**config.mk**
```make
export PLATFORM = asap7
export DESIGN_NAME = spi_flash_ctrl
export DESIGN_NICKNAME = d
export VERILOG_FILES = /design/src/rtl/spi_flash_ctrl.sv
export SDC_FILE = /design/constraint.sdc
export NUM_CORES = 1
export LEC_CHECK = 0
export BUFFER_PORTS_ARGS = -buffer_cell BUFx2_ASAP7_75t_R
export CAP_MARGIN = 20
export CORE_MARGIN = 2
export CORE_UTILIZATION = 41
export CORNER = TC
export DETAILED_ROUTE_END_ITERATION = 8
export MAX_ROUTING_LAYER = M5
export PLACE_DENSITY = 0.73
export SETUP_SLACK_MARGIN = 10.0
export SKIP_CTS_REPAIR_TIMING = 1
export SLEW_MARGIN = 20
export SYNTH_ARGS = -nofsm -noshare
export SYNTH_HDL_FRONTEND = slang
export SYNTH_SLANG_ARGS = --single-unit
```
**constraint.sdc**
```tcl
# times in ps, capacitances in fF
create_clock -name clk_i -period 335 [get_ports clk_i]
set_clock_uncertainty 15 [all_clocks]
set_input_delay 16.75 -clock clk_i [delete_from_list [all_inputs] [get_ports clk_i]]
set_output_delay 16.75 -clock clk_i [all_outputs]
set_load 3 [all_outputs]
```
**src/rtl/spi_flash_ctrl.sv**
```systemverilog
// SPI NOR flash read controller: power-up wake (0xAB), then 32-bit little-endian word reads.
// Define SPI_FLASH_FAST_READ_EN to use FAST READ (0x0B) with 8 dummy clocks.
module spi_flash_ctrl #(
    parameter int unsigned ADDR_WIDTH     = 24,
    parameter int unsigned CLK_DIV        = 2,
    parameter int unsigned POWERUP_CYCLES = 1000,
    parameter int unsigned WAKE_CYCLES    = 64
) (
    input  logic                  clk_i,
    input  logic                  rst_ni,
    input  logic [ADDR_WIDTH-1:0] addr_i,
    input  logic                  strobe_i,
    output logic [31:0]           rdata_o,
    output logic                  done_o,
    output logic                  busy_o,
    output logic                  initialized_o,
    output logic                  spi_sck_o,
    output logic                  spi_cs_no,
    output logic                  spi_mosi_o,
    input  logic                  spi_miso_i
);

    localparam int unsigned TxW     = 8 + ADDR_WIDTH;
    localparam int unsigned DivW    = $clog2(2 * CLK_DIV);
    localparam int unsigned MaxWait = (POWERUP_CYCLES > WAKE_CYCLES) ? POWERUP_CYCLES
                                                                     : WAKE_CYCLES;
    localparam int unsigned CntW    = $clog2(MaxWait + 1);

    localparam logic [DivW-1:0] DivHalf   = DivW'(CLK_DIV);
    localparam logic [DivW-1:0] DivLast   = DivW'(2 * CLK_DIV - 1);
    localparam logic [CntW-1:0] PwrupLast = CntW'(POWERUP_CYCLES - 1);
    localparam logic [CntW-1:0] WakeLast  = CntW'(WAKE_CYCLES - 1);
    localparam logic [6:0]      ByteLast  = 7'd7;
    localparam logic [6:0]      AddrLast  = 7'(ADDR_WIDTH - 1);
    localparam logic [6:0]      WordLast  = 7'd31;

`ifdef SPI_FLASH_FAST_READ_EN
    localparam logic [7:0] ReadCmd = 8'h0B;
`else
    localparam logic [7:0] ReadCmd = 8'h03;
`endif

    typedef enum logic [2:0] {
        StPwrup,
        StWakeCmd,
        StWakeGap,
        StIdle,
        StCmd,
        StAddr,
        StDummy,
        StData
    } state_e;

    state_e          state_q, state_d;
    state_e          next_shift;
    logic [CntW-1:0] cnt_q, cnt_d;
    logic [DivW-1:0] div_q, div_d;
    logic [6:0]      bit_q, bit_d;
    logic [6:0]      last_bit;
    logic [TxW-1:0]  tx_q, tx_d;
    logic [31:0]     rx_q, rx_d;
    logic [31:0]     rdata_q, rdata_d;
    logic            init_q, init_d;
    logic            done_q, done_d;
    logic            busy_q, busy_d;
    logic            sck_q, sck_d;
    logic            cs_q, cs_d;
    logic            mosi_q, mosi_d;
    logic            miso_q1, miso_q2;
    logic            shifting_d;
    logic            bit_end;
    logic            unused_addr;

    // Word alignment: the low address bits never reach the flash.
    assign unused_addr = ^addr_i[1:0];

    // Per-shift-state bit count and successor.
    always_comb begin
        last_bit   = ByteLast;
        next_shift = StIdle;
        case (state_q)
            StWakeCmd: next_shift = StWakeGap;
            StCmd:     next_shift = StAddr;
            StAddr: begin
                last_bit = AddrLast;
`ifdef SPI_FLASH_FAST_READ_EN
                next_shift = StDummy;
`else
                next_shift = StData;
`endif
            end
            StDummy:   next_shift = StData;
            StData: begin
                last_bit   = WordLast;
                next_shift = StIdle;
            end
            default: ;
        endcase
    end

    always_comb begin
        state_d = state_q;
        cnt_d   = cnt_q;
        div_d   = div_q;
        bit_d   = bit_q;
        tx_d    = tx_q;
        rx_d    = rx_q;
        rdata_d = rdata_q;
        init_d  = init_q;
        done_d  = 1'b0;
        bit_end = (div_q == DivLast);

        unique case (state_q)
            StPwrup: begin
                cnt_d = cnt_q + 1'b1;
                if (cnt_q == PwrupLast) begin
                    state_d = StWakeCmd;
                    cnt_d   = '0;
                    div_d   = '0;
                    bit_d   = '0;
                    tx_d    = {8'hAB, {ADDR_WIDTH{1'b0}}};
                end
            end
            StWakeGap: begin
                cnt_d = cnt_q + 1'b1;
                if (cnt_q == WakeLast) begin
                    state_d = StIdle;
                    cnt_d   = '0;
                    init_d  = 1'b1;
                end
            end
            StIdle: begin
                // done_q blocks an accept in the completion cycle itself.
                if (strobe_i && init_q && !busy_q && !done_q) begin
                    state_d = StCmd;
                    div_d   = '0;
                    bit_d   = '0;
                    tx_d    = {ReadCmd, addr_i[ADDR_WIDTH-1:2], 2'b00};
                end
            end
            StWakeCmd, StCmd, StAddr, StDummy, StData: begin
                div_d = div_q + 1'b1;
                if (state_q == StData && div_q == DivHalf) begin
                    rx_d = {rx_q[30:0], miso_q2};
                end
                if (bit_end) begin
                    div_d = '0;
                    bit_d = bit_q + 7'd1;
                    tx_d  = {tx_q[TxW-2:0], 1'b0};
                    if (bit_q == last_bit) begin
                        bit_d   = '0;
                        cnt_d   = '0;
                        state_d = next_shift;
                        if (state_q == StData) begin
                            done_d  = 1'b1;
                            rdata_d = {rx_q[7:0], rx_q[15:8], rx_q[23:16], rx_q[31:24]};
                        end
                    end
                end
            end
            default: state_d = StPwrup;
        endcase

        // SPI pins are registered from the next state so they are glitch-free.
        shifting_d = state_d inside {StWakeCmd, StCmd, StAddr, StDummy, StData};
        cs_d       = ~shifting_d;
        sck_d      = shifting_d && (div_d >= DivHalf);
        mosi_d     = (state_d inside {StWakeCmd, StCmd, StAddr}) ? tx_d[TxW-1] : 1'b0;
        busy_d     = (state_d != StIdle);
    end

    always_ff @(posedge clk_i or negedge rst_ni) begin
        if (!rst_ni) begin
            state_q <= StPwrup;
            cnt_q   <= '0;
            div_q   <= '0;
            bit_q   <= '0;
            tx_q    <= '0;
            rx_q    <= '0;
            rdata_q <= '0;
            init_q  <= 1'b0;
            done_q  <= 1'b0;
            busy_q  <= 1'b1;
            sck_q   <= 1'b0;
            cs_q    <= 1'b1;
            mosi_q  <= 1'b0;
            miso_q1 <= 1'b0;
            miso_q2 <= 1'b0;
        end else begin
            state_q <= state_d;
            cnt_q   <= cnt_d;
            div_q   <= div_d;
            bit_q   <= bit_d;
            tx_q    <= tx_d;
            rx_q    <= rx_d;
            rdata_q <= rdata_d;
            init_q  <= init_d;
            done_q  <= done_d;
            busy_q  <= busy_d;
            sck_q   <= sck_d;
            cs_q    <= cs_d;
            mosi_q  <= mosi_d;
            miso_q1 <= spi_miso_i;
            miso_q2 <= miso_q1;
        end
    end

    assign rdata_o       = rdata_q;
    assign done_o        = done_q;
    assign busy_o        = busy_q;
    assign initialized_o = init_q;
    assign spi_sck_o     = sck_q;
    assign spi_cs_no     = cs_q;
    assign spi_mosi_o    = mosi_q;

endmodule

```
Yosys cells after proc, flatten, opt, wreduce, memory -nomap -nowiden
Cells that the tools add are included.
{ "op_classes": {"shift": 0, "bitwise_logic": 1, "n_reduce_logical": 19, "eq_ne": 22, "add_sub_neg": 3, "multipliers": 0, "magnitude_cmp": 1, "n_mux": 31, "n_div": 0} }
{ "op_table": {"columns": ["cell", "n"], "rows": [
  ["2-to-1 mux 32 bit", 3],
  ["one-hot mux 32 bit (3 select lines)", 1],
  ["2-to-1 mux 10 bit", 4],
  ["one-hot mux 10 bit (3 select lines)", 1],
  ["2-to-1 mux 7 bit", 4],
  ["equality test 3 bit, second input constant", 8],
  ["one-hot mux 7 bit (3 select lines)", 1],
  ["2-to-1 mux 3 bit", 5],
  ["one-hot mux 3 bit (4 select lines)", 1],
  ["adder 10 x 1 -> 10 bit, second input constant", 1],
  ["equality test 10 bit, second input constant", 1],
  ["equality test 10 x 6 -> 1 bit, second input constant", 1],
  ["one-hot mux 5 bit (2 select lines)", 1],
  ["one-hot mux 3 bit (3 select lines)", 1],
  ["nonzero test 3 bit", 3],
  ["inequality test 2 bit, second input constant", 4],
  ["AND reduction 4 bit", 2],
  ["adder 7 x 1 -> 7 bit, second input constant", 1],
  ["equality test 7 bit", 1],
  ["equality test 3 x 1 -> 1 bit, second input constant", 2],
  ["equality test 3 x 2 -> 1 bit, second input constant", 2],
  ["2-to-1 mux 2 bit", 3],
  ["one-hot mux 2 bit (3 select lines)", 1],
  ["logical AND 1 bit", 5],
  ["13 further kinds", 20]
]} }
{ "totals": {"memories": 0, "out_inout_bits": 38, "rom_bits": 0, "mem_bits_rw": 0, "wordCells": 93, "latch_bits": 0, "ff_bits": 126} }

Longest topological paths before layout
Gate-level depths: netlist of the first run.
{ "depth": {"word_depth": 9, "depth_mapped": 8, "depth_no_buf": 6} }

Least setup slack after synthesis of the first run
No wires, ideal clock.
{ "synth_timing": {"kind": "flip-flop to flip-flop", "startpoint": "register cnt_q[2]", "endpoint": "register tx_q[18]", "period_less_slack_ps": 339.5, "stages_incl_launch_ff": 7, "t_required_ps": 301.2, "arrival_time_ps": 305.7, "setup_ps": 18.8, "n_path_buf": 1, "slack_ps": -4.5, "path_cell_list": "DFFASRHQNx1 > OR3x1 > OR5x1 > OA21x2 > NOR3x1 > BUFx2 > OA21x2"} }
{ "synth_between": {"elab_chain_cells": 3} }
{ "synth_rtl": {"columns": ["item", "line", "rtl"], "rows": [
  ["from (decl)", "56", "logic [CntW-1:0] cnt_q, cnt_d;"],
  ["from (signal assigned)", "191", "cnt_q <= cnt_d;"],
  ["equality test 10 bit", "116", "if (cnt_q == PwrupLast) begin"],
  ["inequality test 2 bit (no line)", null, null],
  ["AND reduction 4 bit (no line)", null, null],
  ["to (signal assigned)", "194", "tx_q <= tx_d;"],
  ["to (decl)", "60", "logic [TxW-1:0] tx_q, tx_d;"]
]} }
No other way between the ends.
A chain may end at the register's enable or synchronous reset.

Worst setup path after layout of the first run
{ "layout_timing": {"startpoint": "register state_q[0]", "endpoint": "register rdata_q[2], in the netlist rdata_o[2]"} }
{ "layout_between": {"elab_chain_cells": 4} }
{ "layout_rtl": {"columns": ["item", "line", "rtl"], "rows": [
  ["from (decl)", "54", "state_e state_q, state_d;"],
  ["from (signal assigned)", "174", "state_q <= StPwrup;"],
  ["from (signal assigned)", "190", "state_q <= state_d;"],
  ["equality test 3 bit (on tied branches)", "81, 113, 154", null],
  ["one-hot mux 5 bit (2 select lines)", "81", "case (state_q)"],
  ["equality test 7 bit", "150", "if (bit_q == last_bit) begin"],
  ["AND reduction 4 bit (no line) *", null, null],
  ["to (signal assigned)", "196", "rdata_q <= rdata_d;"],
  ["to (decl)", "62", "logic [31:0] rdata_q, rdata_d;"]
]} }
Mark *: on every way between the ends. The rest lies on a longest branch, timed or not.

==> out/metrics.yaml, run 1 <==
final_max_slew_viol_count: 0
grt_pass1_wl_um: 2690
wl_um: 1680
vias: 6344
synthCells: 601
finalSetupTns_ps: 0
dr_wl_m4_um: 122
crit-reg2reg-launch: "state_q[0]"
place_congestion: 0.595
htreeDepth: 4
grt_pass1_vias: 5508
drive_above_1_share_pct: 37.0
end_kind: "register"
gr-total-overflow: 0
syn_area_um2: 90.6
fin_area_um2: 114
cp-start-kind: "register"
critPathArrivalTime_ps: 364
setup_violations: 0
relSlewSlack_pct: 59.8
die_w_um: 18.9
hold_violations: 0
cts.root.buffer_cell: "BUFx4"
status: "completed"
synth_async_sr_flop_share_pct: 100
wl_m3_um: 849
rsz0062_at_grt: "false"
drtPass1Iterations: 4
preCtsSetupSlack_ps: 9.69
ant_nets: 0
hold-path-endpoint: "tx_q[14]"
drcViolationCount: 0
path_clk_slew_ps: 15
clockBufferDepth: 2
yosys-top-cells-area: "DFFASRHQNx1, OA21x2, AND2x2"
cts-buffers-inserted: 17
power_density_nw_per_um2: 6620
max_freq_mhz: 3160
vias_per_cell: 6.53
worstSetupPathType: "register to register"
hp-start: "addr_i[14]"
cts.sinks: 124
fp-row-count: 54
routedWlPerCell_um: 1.73
drt_iter0_drc: 227
synth-seq-cells: 124
post_dp_cell_area_um2: 104
io_pins: 66
tightest_slew_ps: 129
final-instance-count-excl-fill: 972
yosysMostFrequentCell: "DFFASRHQNx1"
worst-r2r-cell-count: 7
synth_common_cells: "DFFASRHQNx1, INVx1, OA21x2, AND2x2, NAND2x1"
synth.avg_cell_area_um2: 0.151
synth_top_cell_area_share_pct: 51.9
critical_path_required_ps: 383
synth_ff_type: "DFFASRHQNx1"
rr_endpoint: "rdata_o[2]"
die_area_um2: 356
layout_setup_ws_ps: 18.5
antenna_cells: 0
portBuffers: 63
hpwl_um: 1190
initial_utilization_pct: 42.0
max_cap_violations: 0
grt_start_max_net_pins: 47
hp-class: "input port to register"
synth.distinct_cells: 33
die_h_um: 18.9
grt.total_usage_pct: 7.35
whs_path_depth: 5
wl_m2_um: 648
crit_path_max_fanout: 46
yosysTopAreaCell: "DFFASRHQNx1"
r2r_slack_ps: 19
yosys_warnings: 1
final.min_clock_period_ps: 316
dp_cells: 887
synth-seq-area-share_pct: 51.9
peakVddDrop_mv: 2.62
cts_tree: "built"
p_leak_nw: 102
nets: 879
area_delta_synth_final_pct: 25.5
core_um2: 216
period_share_pct: 94.5
insertion_delay_ps: 85
==> cells by family after synthesis <==
group,synth area share [%]
buffers and inverters,7.36
XOR/XNOR,0.531
AND/OR/NAND/NOR,18.1
AO/OA/AOI/OAI,22.0
flip-flops,51.9
other,0.0483
==> stage by stage <==
| step | hold slack, ps | util [%] | power [W] |
|---|---|---|---|
| finish | 2.85 | 52.7 | 0.000752 |
| detailed placement | 7.40 | 48.2 | 0.000291 |
| floorplan | -24.9 | - | 0.000276 |
| global placement | 7.33 | 48.2 | 0.000290 |
| CTS | -83.0 | 50.7 | 0.000749 |
| global route | 0.0248 | 52.7 | 0.000778 |
==> how the worst max path moves through the flow <==
| stage | to | startpoint | cells after the start |
|---|---|---|---|
| after floorplan | rdata_o[11] | state_q[0] | 8 |
| after global placement | rdata_o[5] | state_q[2] | 6 |
| after detailed placement | rdata_o[2] | state_q[2] | 6 |
| after CTS | rdata_o[2] | state_q[2] | 6 |
| after global routing | rdata_o[2] | state_q[0] | 7 |
| final | rdata_o[2] | state_q[0] | 7 |
==> report_power, final <==
part / leakage [nW] / total, W / internal [W] / switching [W]
logic: 76.8 / 0.0000360 / 0.0000129 / 0.0000230
clock network: 7.23 / 0.000458 / 0.000256 / 0.000202
registers: 18.4 / 0.000259 / 0.000256 / 0.00000204
total: 102 / 0.000752 / 0.000525 / 0.000227
==> layout make-up <==
type,count,area [µm²]
Clock buffer,19,3.78
Clock inverter,13,1.71
Fill cell,1055,102
Inverter,85,3.72
Multi-Input combinational cell,352,36.9
Sequential cell,124,47.0
Tap cell,108,3.15
Tie cell,124,5.42
Timing Repair Buffer,147,12.0
==> layer usage <==
layer	vias to the layer above	GRT usage (%)	part of all wire [%]
M3	323	11.0	50
M2	3530	12.6	39
M1	2436	-	-
M5	0	2.16	3.6
M4	55	1.86	7.3
M6	0	-	0
M7	-	-	0
==> layout by cell type (no fill, tap or decap), types with 2 or more instances in the layout <==
| cell type | n |
|---|---|
| BUFx6f | 9 |
| INVx3 | 2 |
| OR4x1 | 30 |
| CKINVDCx5p33 | 2 |
| INVx4 | 3 |
| INVx5 | 3 |
| OA31x2 | 5 |
| BUFx2 | 112 |
| XNOR2x2 | 3 |
| INVx1 | 85 |
| AOI22x1 | 3 |
| BUFx3 | 24 |
| OAI21x1 | 7 |
| AND2x2 | 50 |
| NAND2x1 | 38 |
| TIEHIx1 | 124 |
| AOI21x1 | 37 |
| BUFx10 | 20 |
| DFFASRHQNx1 | 124 |
| AND4x1 | 6 |
| NOR2x1 | 13 |
| OA211x2 | 5 |
| INVx6 | 3 |
| OR2x2 | 4 |
| NOR3x1 | 3 |
| OR3x2 | 2 |
| OAI22x1 | 5 |
| OR3x1 | 17 |
| AO21x1 | 7 |
| AO221x1 | 6 |
| AND3x1 | 8 |
| OR5x1 | 3 |
| OA21x2 | 69 |
| AO32x1 | 25 |
==> state kept, by name, summed over array words and instances, names as in the netlist <==
signal and flops:
done_o 1, spi_sck_o 1, bit_q 7, cnt_q 10, state_q 3, initialized_o 1, spi_mosi_o 1, spi_cs_no 1
miso_q2 1, div_q 2, rdata_o 32, rx_q 32, busy_o 1, miso_q1 1, tx_q 30
==> worst max-delay path, cell delays in order, from the launching register on <==
cell	delay, ps
DFFASRHQNx1	61
BUFx6f	26
OR3x1	35
BUFx3	23
OR3x1	30
NOR2x1	21
BUFx10	39
OA21x2	32
(Power assumes the default switching activity.)
==> inputs of run 2 (changes only) <==
--- a/config.mk
+++ b/config.mk
@@ -6,8 +6,7 @@
 export NUM_CORES = 1
 export LEC_CHECK = 0
 export BUFFER_PORTS_ARGS = -buffer_cell BUFx2_ASAP7_75t_R
-export CAP_MARGIN = 20
-export CORE_MARGIN = 2
+export CAP_MARGIN = 0
 export CORE_UTILIZATION = 41
 export CORNER = TC
 export DETAILED_ROUTE_END_ITERATION = 8
==> run 2 against run 1 <==
Net effect: first-iteration DRC count fell by 14%; via count rose by 1.8%; final area up 0.17%; final cell count rose by 0.51%; combinational power hardly changed; clock-buffer cell count decreased by 1; sequential power about the same; setup slack got worse by 1.5 ps; hold slack got worse by 2.0 ps; routed wire length is 0.12% lower; global-route usage increased by 2.2 points; sequential cell count did not move; critical endpoint is now tx_q[7]; largest cell class unchanged.
==> out/metrics.yaml, run 2 (synthesis gave the netlist of run 1 again) <==
rsz0062_at_grt: "false"  # unchanged
hp-class: "input port to asynchronous set/reset pin"  # was input port to register
grt_start_max_net_pins: 45  # was 47
place_congestion: 0.573  # was 0.595
fp-row-count: 54  # unchanged
initial_utilization_pct: 42.0  # unchanged
die_h_um: 16.9  # was 18.9 µm
wl_um: 1680  # about the same
p_leak_nw: 103  # was 102 nW
worstSetupPathType: "register to register"  # unchanged
final_max_slew_viol_count: 0  # unchanged
drive_above_1_share_pct: 37.4  # was 37.0%
end_kind: "register"  # unchanged
max_freq_mhz: 3150  # was 3160 MHz
hpwl_um: 1130  # was 1190 µm
peakVddDrop_mv: 3.20  # was 2.62 mV
drtPass1Iterations: 4  # unchanged
die_area_um2: 284  # was 356 µm²
critPathArrivalTime_ps: 378  # was 364 ps
grt_pass1_wl_um: 2750  # was 2690 µm
clockBufferDepth: 2  # unchanged
gr-total-overflow: 0  # unchanged
crit_path_max_fanout: 22  # was 46
finalSetupTns_ps: 0  # unchanged
core_um2: 216  # unchanged
antenna_cells: 0  # unchanged
period_share_pct: 94.9  # was 94.5%
tightest_slew_ps: 158  # was 129 ps
slowest_delay_ps: 60  # was 61 ps
wl_m3_um: 844  # was 849 µm
cts.root.buffer_cell: "BUFx4"  # unchanged
cp-start-kind: "register"  # unchanged
final.min_clock_period_ps: 318  # was 316 ps
die_w_um: 16.9  # was 18.9 µm
nets: 884  # was 879
cts.sinks: 124  # unchanged
grt_pass1_vias: 5762  # was 5508
power_density_nw_per_um2: 6540  # was 6620 nW/µm²
crit_path_cell_trace: "BUFx6f, BUFx3, OR4x1, AND3x1, BUFx3, OR4x1, OA21x2"  # was BUFx6f, OR3x1, BUFx3, OR3x1, NOR2x1, BUFx10, OA21x2
vias_per_cell: 6.61  # was 6.53
max_cap_violations: 0  # unchanged
area_delta_synth_final_pct: 25.7  # was 25.5%
status: "completed"  # unchanged
cts-buffers-inserted: 17  # unchanged
cts_tree: "built"  # unchanged
drt_iter0_drc: 196  # was 227
path_clk_slew_ps: 15  # about the same
final_util_pct: 52.8  # was 52.7%
ant_nets: 0  # unchanged
relSlewSlack_pct: 50.6  # was 59.8%
cp_slowest_cell: "DFFASRHQNx1"  # unchanged
grt.total_usage_pct: 9.52  # was 7.35%
portBuffers: 63  # unchanged
layout_common_cells: "DFFASRHQNx1, TIEHIx1, BUFx2, INVx1, OA21x2"  # unchanged
setup_violations: 0  # unchanged
io_pins: 66  # unchanged
insertion_delay_ps: 84  # was 85 ps
vias: 6457  # was 6344
critical_path_required_ps: 395  # was 383 ps
htreeDepth: 4  # unchanged
routedWlPerCell_um: 1.72  # was 1.73 µm
drcViolationCount: 0  # unchanged
hold_violations: 0  # unchanged
dr_wl_m4_um: 146  # was 122 µm
wl_m2_um: 636  # was 648 µm
## run 2: changes by cell type in the layout (fill, tap and decap cells not counted), sizes merged
cell	delta
BUF	+4
INV	+1
## run 2: layer usage
metal,part of all wire [%],track usage [%],up-vias
M2,38,17.1,3588
M7,0,-,-
M5,3.1,2.34,0
M3,50,14.4,361
M4,8.7,2.06,62
M6,0,-,0
M1,-,-,2446
## run 2: critical path: cells and delay by family (launching register included)
family	cells	cell delay [ps]
and+or+nand+nor	3	116
buffers and inverters	3	91
DFF	1	60
AOI/OAI and AO/OA	1	19
## run 2: path summary, 6_finish.rpt
path                       startpoint         end  slack [ps]  depth (start not counted)
max                        state_q[0]     tx_q[7]          17                          7
min                            rst_ni  rdata_o[3]         0.9                          5
max reg2reg                state_q[0]     tx_q[7]          17                          7
min reg2reg                   miso_q1     miso_q2          28                          1
max in group asynchronous      rst_ni   spi_cs_no         215                          5
min in group clk_i         addr_i[23]    tx_q[23]           3                          5
## run 2: area by class of cell
type,count,area [µm²]
flip-flops and latches,124,47.0
repair buffers,152,12.3
clock inverters,14,1.78
tie cells,124,5.42
well taps,108,3.15
multi-input cells,352,36.9
clock buffers,18,3.54
inverters,85,3.72
fillers,1111,102
## run 2: power breakdown
group	leakage, nW	internal, W	switching, W
Combinational	77.6	0.0000128	0.0000230
Sequential	18.4	0.000256	0.00000198
Clock	6.93	0.000242	0.000209
## run 2: metrics by stage
stage | setup WS [ps] | cells | hold slack (ps) | instance area [µm²] | power, W
after detailed placement | 13.1 | 890 | 7.46 | 104 | 0.000291
after CTS | 8.60 | 922 | -83.4 | 109 | 0.000740
final | 17.0 | 977 | 0.884 | 114 | 0.000745
after floorplan | 4.65 | 724 | -24.9 | 96.0 | 0.000276
after global routing | 10.3 | 977 | -0.187 | 114 | 0.000767
after global placement | 15.5 | 890 | 7.39 | 104 | 0.000291
==> inputs of run 3 (changes only) <==
--- a/config.mk
+++ b/config.mk
@@ -7,11 +7,11 @@
 export LEC_CHECK = 0
 export BUFFER_PORTS_ARGS = -buffer_cell BUFx2_ASAP7_75t_R
 export CAP_MARGIN = 0
-export CORE_UTILIZATION = 41
+export CORE_UTILIZATION = 38
 export CORNER = TC
 export DETAILED_ROUTE_END_ITERATION = 8
 export MAX_ROUTING_LAYER = M5
-export PLACE_DENSITY = 0.73
+export PLACE_DENSITY = 0.69
 export SETUP_SLACK_MARGIN = 10.0
 export SKIP_CTS_REPAIR_TIMING = 1
 export SLEW_MARGIN = 20
==> run 3 against run 2 <==
Net effect: first-iteration DRC count down 19%; register-to-register slack about the same; sequential cell count did not move; critical endpoint is now cnt_q[3]; largest cell class unchanged.
==> out/metrics.yaml, run 3 (synthesis gave the netlist of run 1 again) <==
critical_path_required_ps: 396  # was 395 ps
path_clk_slew_ps: 15  # about the same
ant_nets: 0  # unchanged
clockBufferDepth: 2  # unchanged
p_leak_nw: 102  # was 103 nW
post_dp_cell_area_um2: 104  # about the same
portBuffers: 63  # unchanged
nets: 880  # was 884
grt_start_max_net_pins: 52  # was 45
drtPass1Iterations: 4  # unchanged
dp_cells: 893  # was 890
cts.root.buffer_cell: "BUFx4"  # unchanged
core_um2: 233  # was 216 µm²
status: "completed"  # unchanged
end_kind: "register"  # unchanged
wl_um: 1650  # was 1680 µm
max_cap_violations: 0  # unchanged
tightest_slew_ps: 224  # was 158 ps
hold_violations: 0  # unchanged
fin_hold_ws_ps: 2.22  # was 0.884 ps
critPathArrivalTime_ps: 378  # about the same
vias: 6387  # was 6457
period_share_pct: 94.6  # was 94.9%
routedWlPerCell_um: 1.69  # was 1.72 µm
wl_m2_um: 638  # was 636 µm
die_w_um: 17.4  # was 16.9 µm
cts_tree: "built"  # unchanged
cts-buffers-inserted: 17  # unchanged
grt_pass1_vias: 5740  # was 5762
relSlewSlack_pct: 29.9  # was 50.6%
finalSetupTns_ps: 0  # unchanged
cts.sinks: 124  # unchanged
insertion_delay_ps: 84  # about the same
rsz0062_at_grt: "false"  # unchanged
drcViolationCount: 0  # unchanged
setup_violations: 0  # unchanged
layout_common_cells: "DFFASRHQNx1, TIEHIx1, BUFx2, INVx1, OA21x2"  # unchanged
grt_pass1_wl_um: 2710  # was 2750 µm
hp-class: "input port to register"  # was input port to asynchronous set/reset pin
final_max_slew_viol_count: 0  # unchanged
peakVddDrop_mv: 2.87  # was 3.20 mV
cp_slowest_cell: "DFFASRHQNx1"  # unchanged
wl_m3_um: 834  # was 844 µm
hpwl_um: 1110  # was 1130 µm
htreeDepth: 4  # unchanged
gr-total-overflow: 0  # unchanged
area_delta_synth_final_pct: 25.4  # was 25.7%
max_freq_mhz: 3160  # was 3150 MHz
slowest_delay_ps: 69  # was 60 ps
fp-row-count: 56  # was 54
drive_above_1_share_pct: 37.0  # was 37.4%
vias_per_cell: 6.54  # was 6.61
drt_iter0_drc: 158  # was 196
worst_path_most_repeated_cell: "OA21x2"
worstSetupPathType: "register to register"  # unchanged
final.min_clock_period_ps: 317  # was 318 ps
io_pins: 66  # unchanged
power_density_nw_per_um2: 6550  # was 6540 nW/µm²
place_congestion: 0.574  # was 0.573
antenna_cells: 0  # unchanged
crit_path_max_fanout: 12  # was 22
die_h_um: 17.4  # was 16.9 µm
cp-start-kind: "register"  # unchanged
final-instance-count-excl-fill: 977  # unchanged
crit_path_cell_trace: "BUFx6f, OR3x1, AO211x2, OA21x2, BUFx3, OA21x2, AO221x1"  # was BUFx6f, BUFx3, OR4x1, AND3x1, BUFx3, OR4x1, OA21x2
routed.top_layer: "M5"  # unchanged
die_area_um2: 304  # was 284 µm²
initial_utilization_pct: 38.9  # was 42.0%
dr_wl_m4_um: 132  # was 146 µm
grt.total_usage_pct: 8.83  # was 9.52%
fin_area_um2: 114  # about the same
## run 3: where the power goes
part / switching [W] / internal, W
registers: 0.00000200 / 0.000257
clock network: 0.000206 / 0.000244
logic: 0.0000229 / 0.0000126
total: 0.000231 / 0.000513
## run 3: cell type report
type,count,area [µm²]
Inverter,85,3.72
Timing Repair Buffer,148,11.9
Fill cell,1190,119
Tie cell,124,5.42
Tap cell,112,3.27
Sequential cell,124,47.0
Multi-Input combinational cell,352,36.9
Clock buffer,18,3.57
Clock inverter,14,1.78
## run 3: per-layer routing
layer  vias up  GRT usage [%]
M3         324           13.3
M1        2438              -
M7           -              -
M4          59           2.24
M2        3566           15.8
M6           0              -
M5           0           1.98
## run 3: critical path: cells and delay by family (launching register included)
family / cells / cell delay [ps]
AOI/OAI and AO/OA: 4 / 130
buffers and inverters: 2 / 56
DFF: 1 / 69
and+or+nand+nor: 1 / 35
## run 3: worst paths after layout
kind	start	endpoint	slack, ps	depth (start not counted)
setup / recovery	state_q[0]	cnt_q[3]	18	7
hold / removal	addr_i[10]	tx_q[10]	2	5
setup reg to reg	state_q[0]	cnt_q[3]	18	7
hold reg to reg	miso_q1	miso_q2	32	1
max in group asynchronous	rst_ni	spi_cs_no	171	6
min in group asynchronous	rst_ni	tx_q[7]	17	7
## run 3: stage by stage
step,total power [W],setup slack [ps],utilization (%)
detailed placement,0.000291,21.6,44.8
CTS,0.000741,18.5,47.1
finish,0.000744,18.2,48.8
floorplan,0.000276,4.65,-
global route,0.000769,10.1,48.8
global placement,0.000291,21.8,44.8
